<file path="src/rtl/pcs_efifo12_pkg.sv">
// Shared definitions for the 12-entry PCS elastic FIFO: depth, 12-code Gray
// sequence and index/Gray conversion helpers used by both pointer domains.
package pcs_efifo12_pkg;

  localparam int EFIFO_DEPTH = 12;
  localparam logic [3:0] EFIFO_LAST = 4'd11;

  localparam logic [3:0] GRAY12 [EFIFO_DEPTH] = '{
    4'b0000, 4'b0001, 4'b0011, 4'b0010, 4'b0110, 4'b0111,
    4'b0101, 4'b0100, 4'b1100, 4'b1101, 4'b1001, 4'b1000
  };

  typedef struct packed {
    logic       valid;
    logic [3:0] idx;
  } gray_dec_t;

  // The four codes outside the sequence decode with valid = 0.
  function automatic gray_dec_t gray12_to_idx(input logic [3:0] g);
    gray_dec_t r;
    r = '0;
    for (int i = 0; i < EFIFO_DEPTH; i++) begin
      if (g == GRAY12[i]) begin
        r.valid = 1'b1;
        r.idx   = 4'(i);
      end
    end
    return r;
  endfunction

  function automatic logic [3:0] idx_to_gray12(input logic [3:0] idx);
    logic [3:0] g;
    g = 4'b0000;
    if (idx <= EFIFO_LAST) g = GRAY12[idx];
    return g;
  endfunction

endpackage

</file>
<file path="src/rtl/pcs_sync_vec.sv">
// Generic multi-flop synchronizer for a Gray-coded pointer vector.
// Output is the last stage; all stages clear on synchronous reset.
module pcs_sync_vec #(
  parameter int STAGES = 2,
  parameter int WIDTH  = 4
) (
  input  logic             clk,
  input  logic             reset_n,
  input  logic [WIDTH-1:0] d,
  output logic [WIDTH-1:0] q
);

  logic [WIDTH-1:0] sync_q [STAGES];

  always_ff @(posedge clk) begin
    if (!reset_n) begin
      for (int i = 0; i < STAGES; i++) sync_q[i] <= '0;
    end else begin
      sync_q[0] <= d;
      for (int i = 1; i < STAGES; i++) sync_q[i] <= sync_q[i-1];
    end
  end

  assign q = sync_q[STAGES-1];

endmodule

</file>
<file path="src/rtl/pcs_efifo12_rd_ctrl.sv">
// Read-side controller of the 12-entry dual-clock elastic FIFO: synchronizes the
// write pointer, drains the RAM into a registered valid/ready stage, returns rd_ptr_gray.
module pcs_efifo12_rd_ctrl
  import pcs_efifo12_pkg::*;
#(
  parameter int DATA_W      = 66,
  parameter int SYNC_STAGES = 2
) (
  input  logic              clk,
  input  logic              reset_n,
  input  logic [3:0]        wr_ptr_gray,
  input  logic [DATA_W-1:0] rd_data,
  output logic [3:0]        rd_addr,
  output logic [3:0]        rd_ptr_gray,
  output logic [DATA_W-1:0] dout,
  output logic              dout_valid,
  input  logic              dout_ready,
  output logic [3:0]        level,
  output logic              empty,
  output logic              err_illegal
);

  logic [3:0] wr_sync;
  logic [3:0] wr_idx_q;
  logic [3:0] wr_idx;
  logic [3:0] rd_idx;
  logic [3:0] rd_idx_nxt;
  logic [4:0] level_w;
  logic       pop;
  gray_dec_t  wr_dec;

  pcs_sync_vec #(
    .STAGES (SYNC_STAGES),
    .WIDTH  (4)
  ) u_wr_sync (
    .clk     (clk),
    .reset_n (reset_n),
    .d       (wr_ptr_gray),
    .q       (wr_sync)
  );

  // An illegal code keeps the last good write index so occupancy never jumps.
  assign wr_dec = gray12_to_idx(wr_sync);
  assign wr_idx = wr_dec.valid ? wr_dec.idx : wr_idx_q;

  always_comb begin
    level_w = 5'd0;
    if (wr_idx >= rd_idx) level_w = {1'b0, wr_idx} - {1'b0, rd_idx};
    else                  level_w = {1'b0, wr_idx} + 5'd12 - {1'b0, rd_idx};
  end

  assign level      = level_w[3:0];
  assign empty      = (level_w == 5'd0);
  assign pop        = !empty && (!dout_valid || dout_ready);
  assign rd_idx_nxt = (rd_idx == EFIFO_LAST) ? 4'd0 : rd_idx + 4'd1;
  assign rd_addr    = rd_idx;

  always_ff @(posedge clk) begin
    if (!reset_n) begin
      wr_idx_q    <= 4'd0;
      rd_idx      <= 4'd0;
      rd_ptr_gray <= 4'b0000;
      dout        <= '0;
      dout_valid  <= 1'b0;
      err_illegal <= 1'b0;
    end else begin
      wr_idx_q <= wr_idx;
      if (!wr_dec.valid) err_illegal <= 1'b1;
      if (pop) begin
        dout        <= rd_data;
        dout_valid  <= 1'b1;
        rd_idx      <= rd_idx_nxt;
        rd_ptr_gray <= idx_to_gray12(rd_idx_nxt);
      end else if (dout_ready) begin
        dout_valid  <= 1'b0;
      end
    end
  end

endmodule

</file>
<file path="config.mk">
export PLATFORM = ihp-sg13g2
export DESIGN_NAME = pcs_efifo12_rd_ctrl
export DESIGN_NICKNAME = d
export VERILOG_FILES = /design/src/rtl/pcs_efifo12_pkg.sv /design/src/rtl/pcs_sync_vec.sv /design/src/rtl/pcs_efifo12_rd_ctrl.sv
export SDC_FILE = /design/constraint.sdc
export NUM_CORES = 1
export LEC_CHECK = 0
export ABC_AREA = 1
export ABC_CLOCK_PERIOD_IN_PS = 1700
export BUFFER_PORTS_ARGS = -buffer_cell sg13g2_buf_1
export CAP_MARGIN = 20
export CORE_UTILIZATION = 48
export DETAILED_ROUTE_END_ITERATION = 6
export PLACE_DENSITY = 0.81
export SLEW_MARGIN = 15
export SYNTH_ARGS = -nofsm -noshare
export SYNTH_HDL_FRONTEND = slang
export SYNTH_SLANG_ARGS = --single-unit
export TNS_END_PERCENT = 20
</file>
<file path="constraint.sdc">
create_clock -name clk -period 1.7 [get_ports clk]
set_clock_uncertainty 0.2 [all_clocks]
set_input_delay 0.255 -clock clk [delete_from_list [all_inputs] [get_ports clk]]
set_output_delay 0.255 -clock clk [all_outputs]
set_load 0.02 [all_outputs]
</file>
## Word level (Yosys, flattened, before mapping)

Memories as Yosys holds them, arrays and structs flattened.
Index checks and enable logic that the tools add are counted.

| operators by class | value |
|---|---|
| equality and inequality tests | 12 |
| reduce and logical (&&, ||, !) cells | 7 |
| $lt $le $gt $ge | 3 |
| add/subtract/negate cells | 4 |
| multiplexer cells | 24 |
| bitwise operators | 3 |

Operators with widths:

| operator | number |
|---|---|
| 5-bit 2-to-1 mux | 13 |
| 4-bit 2-to-1 mux | 7 |
| 4-bit == test, second input constant | 5 |
| 4-bit by 3-bit == test with 1-bit output, second input constant | 4 |
| 4-bit by 2-bit == test with 1-bit output, second input constant | 2 |
| 4-bit by 4-bit adder with 5-bit output, second input constant | 1 |
| 5-bit greater-or-equal comparator, second input constant | 1 |
| 5-bit logical NOT | 1 |
| 4-bit NOT with 5-bit output | 1 |
| 4-bit by 4-bit subtractor with 5-bit output | 1 |
| 5-bit by 4-bit subtractor with 5-bit output | 1 |
| 4-bit by 1-bit adder with 4-bit output, second input constant | 1 |
| 4-bit by 1-bit == test with 1-bit output, second input constant | 1 |
| 4-bit greater-or-equal comparator | 1 |
| 4-bit less-or-equal comparator, second input constant | 1 |
| 4-bit logical NOT | 1 |
| 1-bit 2-to-1 mux | 4 |
| 1-bit logical NOT | 2 |
| 1-bit bitwise OR | 2 |
| 2-bit nonzero test | 1 |
| 1-bit logical AND | 1 |
| 1-bit logical OR | 1 |

| storage, ports and cells | value |
|---|---|
| memories kept | 2 |
| output and inout bits | 81 |
| register bits after elaboration | 80 |
| bits in writable memories | 8 |
| bits in read-only memories | 64 |

Memory list:

| name | depth | bits a word | read ports | clocked after memory_dff | write ports | line | RTL |
|---|---|---|---|---|---|---|---|
| (no name shown) | 16 | 4 | 1 | 0 | 0 | pcs_efifo12_pkg.sv:34 | `if (idx <= EFIFO_LAST) g = GRAY12[idx];` |
| u_wr_sync.sync_q | 2 | 4 | 2 | 0 | 2 | pcs_sync_vec.sv:13 | `logic [WIDTH-1:0] sync_q [STAGES];` |

## Logic depth before layout (Yosys ltp)

Gate-level depths: netlist of run 1.

| logic depth | value |
|---|---|
| depth after elaboration | 21 |
| depth in mapped cells | 22 |

## Hierarchy

From an unflattened synthesis of run 1, not the netlist that was laid out.

| second synthesis, totals | value |
|---|---|
| cells, all modules | 605 |
| area total of the unflattened synthesis | 8453.3 um^2 |

By module, submodules not included:

| module | cells each | instances | area an instance (um^2) |
|---|---|---|---|
| pcs_efifo12_rd_ctrl | 576 | 1 | 7919.9 |
| pcs_sync_vec | 29 | 1 | 533.4 |

## Worst setup path after synthesis of run 1

Ideal clock, no wire load.

| path | value |
|---|---|
| path kind | register to output |
| start point | memory u_wr_sync.sync_q[1][3], in the netlist u_wr_sync.sync_q[0][7] |
| end point | output port empty |
| data required time | 1245 ps |
| stages on the path, launching flop included | 16 |
| arrival time | 1553 ps |
| setup slack | -308 ps |
| path buffers | 3 |
| cell sequence | dfrbpq_1 nand2_2 nand2_2 nand2_2 nand2_2 nand2_1 xnor2_1 nand2_2 xor2_1 xnor2_1 nor2_1 nand3_1 buf_2 buf_8 buf_4 inv_1 |

RTL lines:

| what | line | RTL |
|---|---|---|
| from (decl) | pcs_sync_vec.sv:13 |  |
| to (decl) | pcs_efifo12_rd_ctrl.sv:19 | `output logic empty,` |

==> results of run 1 <==
[how the worst max path moves through the flow]
stage	from	cells past startpoint	endpoint
detailed placement	u_wr_sync.sync_q[0][5]	16	dout[7]
global placement	u_wr_sync.sync_q[0][5]	19	dout[3]
CTS	u_wr_sync.sync_q[0][7]	18	empty
floorplan	u_wr_sync.sync_q[0][5]	16	empty
global route	u_wr_sync.sync_q[0][7]	16	empty
finish	u_wr_sync.sync_q[0][7]	15	empty
[report_power, final]
part	total [mW]	switching (mW)	internal, mW
logic	4.34	2.20	2.14
clock network	1.33	0.563	0.769
registers	3.84	0.255	3.58
[final cells by class]
type,instances,area [um2]
Sequential cell,88,4310
Tie cell,88,639
Clock buffer,24,443
Inverter,95,552
Multi-Input combinational cell,377,3620
Clock inverter,8,43.5
Fill cell,808,4600
Timing Repair Buffer,336,3820
[per-layer routing]
| layer | vias to the layer above | track usage [%] |
|---|---|---|
| Metal1 | 2595 | - |
| Metal2 | 2088 | 26.4 |
| Metal3 | 134 | 14.3 |
| Metal4 | 0 | 0.477 |
| Metal5 | - | 0 |
[cell families (layout without fill, tap and decap cells)]
kind of cell | count (synthesis) | count (layout) | synth area share, %
buf+inv | 131 | 463 | 12.6
flops | 88 | 88 | 48.0
compound gates | 19 | 19 | 2.04
simple gates | 353 | 353 | 36.5
other cells | 1 | 88 | 0.0808
xor+xnor | 5 | 5 | 0.808
[through the flow]
step | worst slack (ns) | std cells | TNS, ns
3_5_place_dp | -0.399 | 901 | -27.18
3_3_place_gp | -0.322 | 901 | -22.20
4_1_cts | -0.576 | 1012 | -35.14
2_1_floorplan | -0.267 | 684 | -18.64
6_report | -0.631 | 1016 | -39.78
5_1_grt | -0.796 | 1016 | -52.09
[layout by cell type (no fill, tap or decap), types with 5 or more instances in the layout]
master	netlist	final
a21oi_1	12	10
buf_16	7	11
nor2_2	141	146
tiehi	1	88
dfrbpq_1	88	87
buf_8	1	33
inv_1	90	96
dlygate4sd3_1	0	69
inv_2	4	5
o21ai_1	5	5
buf_1	20	226
nor2_1	12	7
buf_4	6	6
nand2_1	101	84
buf_2	2	15
nand2_2	12	29
nand3_1	81	81
[worst max-delay path: stages (launching register included)]
cell      delay [ns]
dfrbpq_2        0.20
nand2_2         0.10
nand2_2         0.06
nand2_2         0.06
nand3_1         0.07
nand3_1         0.16
a21oi_2         0.13
nand2_2         0.07
nand2_2         0.04
nand2_2         0.06
xnor2_1         0.11
nor2_1          0.08
nand3_1         0.17
buf_8           0.13
inv_8           0.03
buf_16          0.06
[timing repair]
item / in CTS / in global routing
hold buffers: 69 / 0
endpoints found under the hold margin: 68 / 0
setup endpoints to repair: 80 / 80
gates resized for setup: 32 / 35
pin swaps: 11 / 18
setup buffers: 24 / 5
[flip-flops by register name, indices dropped and copies added, names as in the netlist]
register / cells
dout: 66
u_wr_sync.sync_q: 8
wr_idx_q: 4
dout_valid: 1
rd_ptr_gray: 4
err_illegal: 1
rd_addr: 4
==> metrics.txt, run 1 <==
failing checks fanout limit, setup timing; Max Used Layer Metal4; R2R depth 20; post-DP HPWL 14,400 um; antenna viol nets, final 0; Layout Utilization 74.5%; num tapcells 0; HP Class in -> reg; worst vdd ir 0.0115 V; RD Place Congestion 0.567; Slew @ Worst Pin 0.190 ns; # rows 35; Routed WL 21,400 um; Commonest cells post-synth nor2_2, nand2_1, inv_1; Layout area overhead 49.7%; Max Fclk 0.429 GHz; final setup fails 80; CTS Sinks 88; Tcrit/Tclk final 137%; Hold Path End dout[24]; Final Total Pwr 9.51 mW; core area 18,000 um2; Metal4 WL 886 um; Starting Density 49.8%; Metal3 Routed Length 8150 um; total grt overflow 0; DRC Markers 0; Die Y 172 um; dpl cell area 11,300 um2; CTS max path bufs 2; port buffer count 153; Rel. slew slack 92.4%; drt wl/cell 21.1 um; CTS tree built; initial antenna violation count 0; Nets 1,076; Most used DFF post-synth dfrbpq_1; pin count of the biggest net entering global routing 17; CTS H-tree depth 4; R2R Setup Slk -0.59 ns; Critical R2R Launch u_wr_sync.sync_q[0][7]; Tmin final 2.33 ns; Yosys top cell area share 48.0%; worst-case hold slack 0.0154 ns; Critical Path Fanout Max 5; RSZ-0062 raised after global routing yes; Yosys cell types 24; detailed-route via count 4,817; layout cell share with drive strength beyond 1 24.7%; R2R Path End dout[54]; CP Launch Type flip-flop; Yosys warnings 1; Static Leak 401 nW; Yosys top cell by area dfrbpq_1; sequential fraction of the synthesis area 48.0%; first-pass GRT wire length 33,200 um; Crit Path Category reg -> out; synth top area cells dfrbpq_1, nor2_2, nand3_1; Clock transition at path regs 0.04 ns; fin area 13,400 um2; Gate Count Post-Synth 597; Via-to-Cell Ratio 4.74; WP data required 1.24 ns; pwr/cell area 708 nW/um2; I/O pin total 154; root buffer cell buf_4; max-cap violations 0; hold path startpoint rd_data[24]; clock network latency to the later pin of the worst-skew pair 0.33 ns; Mapped Area 8980 um2; Die Area 29,500 um2; Slew Limit Fails 0; die width 172 um; Num CTS Buffers 17; min setup slack post-route -0.631 ns; drt first pass iters 4; count leader, synth nor2_2; Final Hold Vio Count 0; antenna fix cells 0; Metal2 WL 12,400 um; Worst EP arrival 1.88 ns; Detailed Route Iter0 Violations 222; max-fanout violation count 1; status finished with violations; Syn Area/Cell 15.0 um2; Crit. End Element output pin; total track usage 9.95%; Seq cells post-synth 88; vias in the first global route 4,953; hold depth 5
Power figures use the tool's default switching activity.
==> run 2: changes to the inputs <==
--- a/config.mk
+++ b/config.mk
@@ -11,9 +11,10 @@
 export CAP_MARGIN = 20
 export CORE_UTILIZATION = 48
 export DETAILED_ROUTE_END_ITERATION = 6
-export PLACE_DENSITY = 0.81
+export PLACE_DENSITY = 0.82
 export SLEW_MARGIN = 15
 export SYNTH_ARGS = -nofsm -noshare
 export SYNTH_HDL_FRONTEND = slang
+export SYNTH_HIERARCHICAL = 1
 export SYNTH_SLANG_ARGS = --single-unit
 export TNS_END_PERCENT = 20
==> run 2 against run 1 <==
Against the previous run: the flow still finishes with violations (fanout limit, setup timing); cell count up 0.30%; register-to-register slack about the same; synthesized cell count up 1.3%; via count up 2.4%; clock-buffer cell count down 7; utilization up 2.1 points; critical path type unchanged; highest routed layer unchanged.
==> metrics.txt, run 2 <==
status finished with violations; failing checks fanout limit, setup timing; Via-to-Cell Ratio 4.84 (+2.1%); drt first pass iters 4 (unchanged); Gate Count Post-Synth 605 (+1.3%); drt wl/cell 20.8 um (-1.4%); clock network latency to the later pin of the worst-skew pair 0.34 ns (about the same); total track usage 10.3% (+0.32 points); most common cell after layout, fill and taps aside buf_1; pwr/cell area 645 nW/um2 (-9.0%); Yosys warnings 4 (+3); first-pass GRT wire length 32,700 um (-1.6%); max FFs per register 66 (unchanged); core area 17,000 um2 (-5.9%); Mapped Area 8450 um2 (-5.8%); fin area 13,000 um2 (-3.3%); Yosys top cell by area dfrbpq_1; CTS Sinks 88 (unchanged); port buffer count 153 (unchanged); CTS max path bufs 2 (unchanged); antenna fix cells 0 (unchanged); Tcrit/Tclk final 136% (-1.5 points); Num CTS Buffers 17 (unchanged); sequential fraction of the synthesis area 51.0% (+3.0 points); antenna viol nets, final 0 (unchanged); layout cell share with drive strength beyond 1 14.8% (-9.9 points); Final Total Pwr 8.37 mW (-12%); # rows 34 (-2.9%); multi-input logic area 3280 um2 (-9.4%); Critical Path Fanout Max 4 (-1); count leader, synth nor2_1; Metal4 WL 1190 um (+35%); Starting Density 49.8% (+0.050 points); Routed WL 21,100 um (-1.1%); Metal3 Routed Length 7990 um (-2.0%); root buffer cell buf_4; total grt overflow 0 (unchanged); detailed-route via count 4,932 (+2.4%); max-fanout violation count 1 (unchanged); Die Area 28,100 um2 (-4.7%); RD Place Congestion 0.577 (+1.9%); initial antenna violation count 0 (unchanged); Final Hold Vio Count 0 (unchanged); post-DP HPWL 14,500 um (+0.48%); Tmin final 2.30 ns (-0.0261 ns); num tapcells 0 (unchanged); register area 4310 um2 (about the same); RSZ-0062 raised after global routing yes; Top reg by flops dout; Rel. slew slack 92.3% (about the same); Syn Area/Cell 14.0 um2 (-7.1%); Most used DFF post-synth dfrbpq_1; Seq cells post-synth 88 (unchanged); largest registers dout (66), u_wr_sync/sync_q (8); pin count of the biggest net entering global routing 17 (unchanged); Layout area overhead 53.7%; HP Class in -> reg; Nets 1,086 (+0.93%); fillers 710 (-12%); CTS H-tree depth 4 (unchanged); Yosys cell types 23 (-4.2%); WP data required 1.24 ns (about the same); synth top area cells dfrbpq_1, nor2_1, nand2_1; worst vdd ir 0.00971 V (-16%); Clock transition at path regs 0.04 ns (about the same); Slew Limit Fails 0 (unchanged); vias in the first global route 5,016 (+1.3%); Yosys top cell area share 51.0% (+3.0 points); min setup slack post-route -0.605 ns (+0.0261 ns); Commonest cells post-synth nor2_1, nand2_1, inv_1; commonest cells after routing, fill and taps aside buf_1, inv_1, nand2_1, nor2_1, tiehi; Worst EP arrival 1.85 ns (-0.03 ns); Detailed Route Iter0 Violations 352 (+59%); DRC Markers 0 (unchanged); Static Leak 359 nW (-10%); CTS tree built; Max Fclk 0.434 GHz (+1.1%); dpl cell area 10,700 um2 (-5.9%); Crit Path Category reg -> out; final setup fails 80 (unchanged); die width 168 um (-2.4%); Die Y 168 um (-2.4%); I/O pin total 154 (unchanged); Metal2 WL 12,000 um (-3.2%); CP Launch Type flip-flop; Slew @ Worst Pin 0.193 ns (+0.00221 ns); max-cap violations 0 (unchanged); Crit. End Element output pin
run 2: changes by cell type in the layout (fill, tap and decap cells not counted), sizes merged, moves of 2 or more:
cell	delta
o21ai	-2
nand2	+4
nor2	+4
buf	-3
nand3	-4
inv	+3
run 2: per-layer routing:
metal	track usage (%)	part of all wire (%)	vias to the layer above
Metal5	0	0	-
Metal4	0.632	5.6	0
Metal3	14.1	38	169
Metal2	28.1	57	2161
Metal1	-	-	2602
run 2: final timing paths:
kind / startpoint / end / slack, ns / depth (start not counted)
worst max register to register: u_wr_sync/sync_q[0][5] / dout[11] / -0.60 / 23
worst max-delay path: u_wr_sync/sync_q[0][5] / empty / -0.60 / 17
worst min register to register: u_wr_sync/sync_q[0][2] / u_wr_sync/sync_q[0][6] / 0.05 / 2
worst min-delay path: rd_data[52] / dout[52] / 0.03 / 5
run 2: final cells by class:
type                    count  share of cell area (%)
clock buffers              17                    3.02
flip-flops and latches     88                    33.2
tie cells                  88                    4.92
inverters                  98                    4.37
multi-input cells         379                    25.3
repair buffers            341                    28.9
clock inverters             8                   0.335
run 2: worst max-delay path, cell delays in order (launching register included):
cell and delay (ns):
dfrbpq_2 0.20, nand2_2 0.10, nor2_2 0.10, nor2_2 0.05, nand2_2 0.04, nand3_1 0.12
buf_1 0.11, a21oi_2 0.08, nand2_2 0.06, nand2_2 0.04, nand2_2 0.06, xnor2_1 0.12
nor2_2 0.07, nand3_1 0.09, buf_4 0.10, buf_8 0.08, inv_8 0.03, buf_8 0.07
run 2: stage by stage:
step / instances / utilization (%) / setup TNS [ns] / hold WS, ns / setup WS [ns]
6_report: 1019 / 76.6 / -41.73 / 0.0253 / -0.605
5_1_grt: 1019 / 76.6 / -53.38 / 0.000696 / -0.764
4_1_cts: 1011 / 74.0 / -27.02 / 0.00566 / -0.525
3_5_place_dp: 906 / 62.9 / -25.68 / 0.0432 / -0.648
3_3_place_gp: 903 / 62.7 / -17.12 / 0.0407 / -0.267
2_1_floorplan: 691 / - / -17.58 / 0.0376 / -0.280
run 2: cell families (layout without fill, tap and decap cells):
group	Yosys count	after routing	synth area share, %
flip-flops	88	88	51.0
other	2	88	0.172
buffers and inverters	136	464	12.0
XOR/XNOR	6	6	1.03
AO/OA/AOI/OAI	16	16	1.85
AND/OR/NAND/NOR	357	357	33.9
run 2: repair_timing:
item	in CTS	in global routing
pin swaps	9	14
hold buffers	69	1
gates resized for setup	47	56
endpoints found under the setup margin	80	80
setup buffers	12	12
hold endpoints to repair	71	1
run 2: power by group:
group	switching [mW]	total, mW	internal, mW
Combinational	1.77	3.46	1.68
Sequential	0.194	3.65	3.46
Clock	0.538	1.26	0.724
Total	2.51	8.37	5.87
==> run 3: changes to the inputs <==
--- a/config.mk
+++ b/config.mk
@@ -5,13 +5,12 @@
 export SDC_FILE = /design/constraint.sdc
 export NUM_CORES = 1
 export LEC_CHECK = 0
-export ABC_AREA = 1
 export ABC_CLOCK_PERIOD_IN_PS = 1700
 export BUFFER_PORTS_ARGS = -buffer_cell sg13g2_buf_1
 export CAP_MARGIN = 20
 export CORE_UTILIZATION = 48
 export DETAILED_ROUTE_END_ITERATION = 6
-export PLACE_DENSITY = 0.82
+export PLACE_DENSITY = 0.81
 export SLEW_MARGIN = 15
 export SYNTH_ARGS = -nofsm -noshare
 export SYNTH_HDL_FRONTEND = slang
==> run 3 against run 2 <==
Against the previous run: via count rose by 3.8%; worst setup slack improved by 0.0077 ns; largest power group is now combinational cells; largest cell class unchanged; non-clock buffer count rose by 25; fmax rose by 0.34%; cell area rose by 0.50%; the run still ends with fanout limit, setup timing unresolved; sequential share of layout area fell by 0.14 points; cell count fell by 11%.
==> metrics.txt, run 3 <==
Tcrit/Tclk final 135% (-0.45 points); Fin Setup TNS -34.08 ns (+7.65 ns); initial antenna violation count 0 (unchanged); CTS Sinks 88 (unchanged); Layout area overhead 49.7%; pwr/cell area 652 nW/um2 (+1.1%); Clock transition at path regs 0.03 ns (about the same); Routed WL 22,900 um (+8.5%); synth top area cells dfrbpq_1, nand3b_1, a21oi_1; Crit. End Element output pin; Worst EP arrival 1.84 ns (about the same); worst vdd ir 0.0103 V (+6.4%); detailed-route via count 5,119 (+3.8%); Seq cells post-synth 88 (unchanged); Syn Area/Cell 17.9 um2 (+28%); drt wl/cell 25.3 um (+22%); CTS H-tree depth 4 (unchanged); Yosys top cell area share 49.4% (-1.6 points); Final Hold Vio Count 0 (unchanged); RD Place Congestion 0.576 (-0.19%); Non-Filler Instances 906 (-11%); Die Y 170 um (+1.2%); total grt overflow 0 (unchanged); Gate Count Post-Synth 488 (-19%); final setup fails 80 (unchanged); Starting Density 49.0% (-0.79 points); Yosys cell types 35 (+52%); max FFs per register 66 (unchanged); max incr delay on CP 0.21 ns (about the same); antenna fix cells 0 (unchanged); Crit Path Category reg -> out; port buffer count 153 (unchanged); largest registers dout (66), u_wr_sync/sync_q (8); Commonest cells post-synth dfrbpq_1, a21oi_1, o21ai_1; first-pass GRT wire length 35,400 um (+8.4%); CP Launch Type flip-flop; sequential fraction of the synthesis area 49.4% (-1.6 points); hold depth 1 (-4); pin count of the biggest net entering global routing 17 (unchanged); Yosys warnings 4 (unchanged); max-fanout violation count 1 (unchanged); CTS max path bufs 2 (unchanged); CTS tree built; antenna viol nets, final 0 (unchanged); vias in the first global route 5,088 (+1.4%); Inst Count DP 789 (-13%); Critical Path Fanout Max 8 (+4); die width 170 um (+1.2%); Max Fclk 0.435 GHz (+0.34%); root buffer cell buf_4; total track usage 10.7% (+0.48 points); layout cell share with drive strength beyond 1 10.8% (-4.0 points); min setup slack post-route -0.597 ns (+0.00772 ns); core area 17,800 um2 (+4.8%); WP data required 1.24 ns (about the same); post-DP HPWL 16,000 um (+11%); Rel. slew slack 90.8% (-1.5 points); Slew Limit Fails 0 (unchanged); DRC Markers 0 (unchanged); clock network latency to the later pin of the worst-skew pair 0.33 ns (about the same); Slowest cell on crit path a221oi_1; R2R depth 17 (-26%); RSZ-0062 raised after global routing yes; Detailed Route Iter0 Violations 334 (-5.1%); Static Leak 411 nW (+14%); Num CTS Buffers 17 (unchanged); fillers 776 (+9.3%); Tmin final 2.30 ns (-0.00772 ns); Via-to-Cell Ratio 5.65 (+17%); drt first pass iters 4 (unchanged); worst path cell trace buf_8, or2_2, nand3_1, a221oi_1, buf_2, or2_2, and3_2, nor2_2, a221oi_1, a22oi_1, buf_2; Slew @ Worst Pin 0.230 ns (+0.0379 ns); Mapped Area 8720 um2 (+3.2%); commonest cells after routing, fill and taps aside buf_1, tiehi, dfrbpq_1; status finished with violations; Most used DFF post-synth dfrbpq_1; Die Area 28,800 um2 (+2.5%); num tapcells 0 (unchanged); failing checks fanout limit, setup timing; Final Total Pwr 8.51 mW (+1.6%); count leader, synth dfrbpq_1; Top reg by flops dout; HP Class reg -> reg; Yosys top cell by area dfrbpq_1; # rows 35 (+2.9%); max-cap violations 0 (unchanged); most common cell after layout, fill and taps aside buf_1; Nets 973 (-10%); I/O pin total 154 (unchanged)
## run 3: changes by cell type after synthesis, sizes merged, moves of 7 or more
cell	previous run	this run
a21oi	12	82
inv	98	8
o21ai	3	79
nand3	77	6
nand3b	0	68
nor2	157	9
mux2	0	7
nand2	117	8
buf	38	59
and2	0	18
## run 3: cell type report
cell class,count,area (um2),area share [%]
timing repair buffer,366,4120,31.6
sequential,88,4320,33.1
multi-input combinational,331,3500,26.8
tie,88,639,4.89
clock inverter,8,43.5,0.334
clock buffer,17,392,3.00
inverter,8,43.5,0.334
## run 3: cell families (layout without fill, tap and decap cells)
| kind of cell | after synthesis | count (layout) | synth area share (%) |
|---|---|---|---|
| other | 2 | 88 | 0.166 |
| buffers and inverters | 67 | 399 | 11.0 |
| AND/OR/NAND/NOR | 143 | 143 | 18.0 |
| XOR/XNOR | 7 | 7 | 1.17 |
| flip-flops | 88 | 88 | 49.4 |
| AO/OA/AOI/OAI | 174 | 174 | 18.7 |
| multiplexers | 7 | 7 | 1.48 |
## run 3: critical path: cells and delay by family (launching register included)
kind            cells  cell delay, ns
buf+inv             3            0.33
compound gates      3            0.47
simple gates        5            0.51
flops               1            0.20
## run 3: through the flow
| step | hold slack [ns] | cell area (um2) | worst slack, ns | util [%] |
|---|---|---|---|---|
| finish | 0.0671 | 13100 | -0.597 | 73.4 |
| global route | 0.0743 | 13100 | -0.715 | 73.4 |
| CTS | 0.0665 | 13000 | -0.568 | 73.2 |
| detailed placement | 0.0559 | 10700 | -0.350 | 60.3 |
| global placement | 0.0511 | 10700 | -0.250 | 60.3 |
| floorplan | 0.0440 | 9370 | -0.242 | - |
## run 3: timing repair
| action | CTS | global route |
|---|---|---|
| pin swaps | 68 | 28 |
| resized for setup | 56 | 13 |
| setup endpoints to repair | 80 | 80 |
| hold buffers | 74 | 0 |
| setup buffers | 21 | 0 |
| hold endpoints to repair | 70 | 0 |
## run 3: metal layers
metal	track usage, %	vias to the layer above	wire [um]
Metal3	14.3	196	8730
Metal4	0.380	2	1080
Metal1	-	2538	-
Metal5	0	-	6
Metal2	30.2	2383	13100
## run 3: power by group
part	switching [mW]	internal, mW	total (mW)
combinational	1.59	2.08	3.67
clock	0.543	0.723	1.27
sequential	0.170	3.40	3.57
## run 3: worst paths after layout
check,from,to,slack [ns]
hold / removal,u_wr_sync/sync_q[0][1],u_wr_sync/sync_q[0][5],0.07
setup / recovery,u_wr_sync/sync_q[0][6],level[2],-0.60
hold reg to reg,u_wr_sync/sync_q[0][1],u_wr_sync/sync_q[0][5],0.07
setup reg to reg,u_wr_sync/sync_q[0][6],rd_addr[3],-0.48
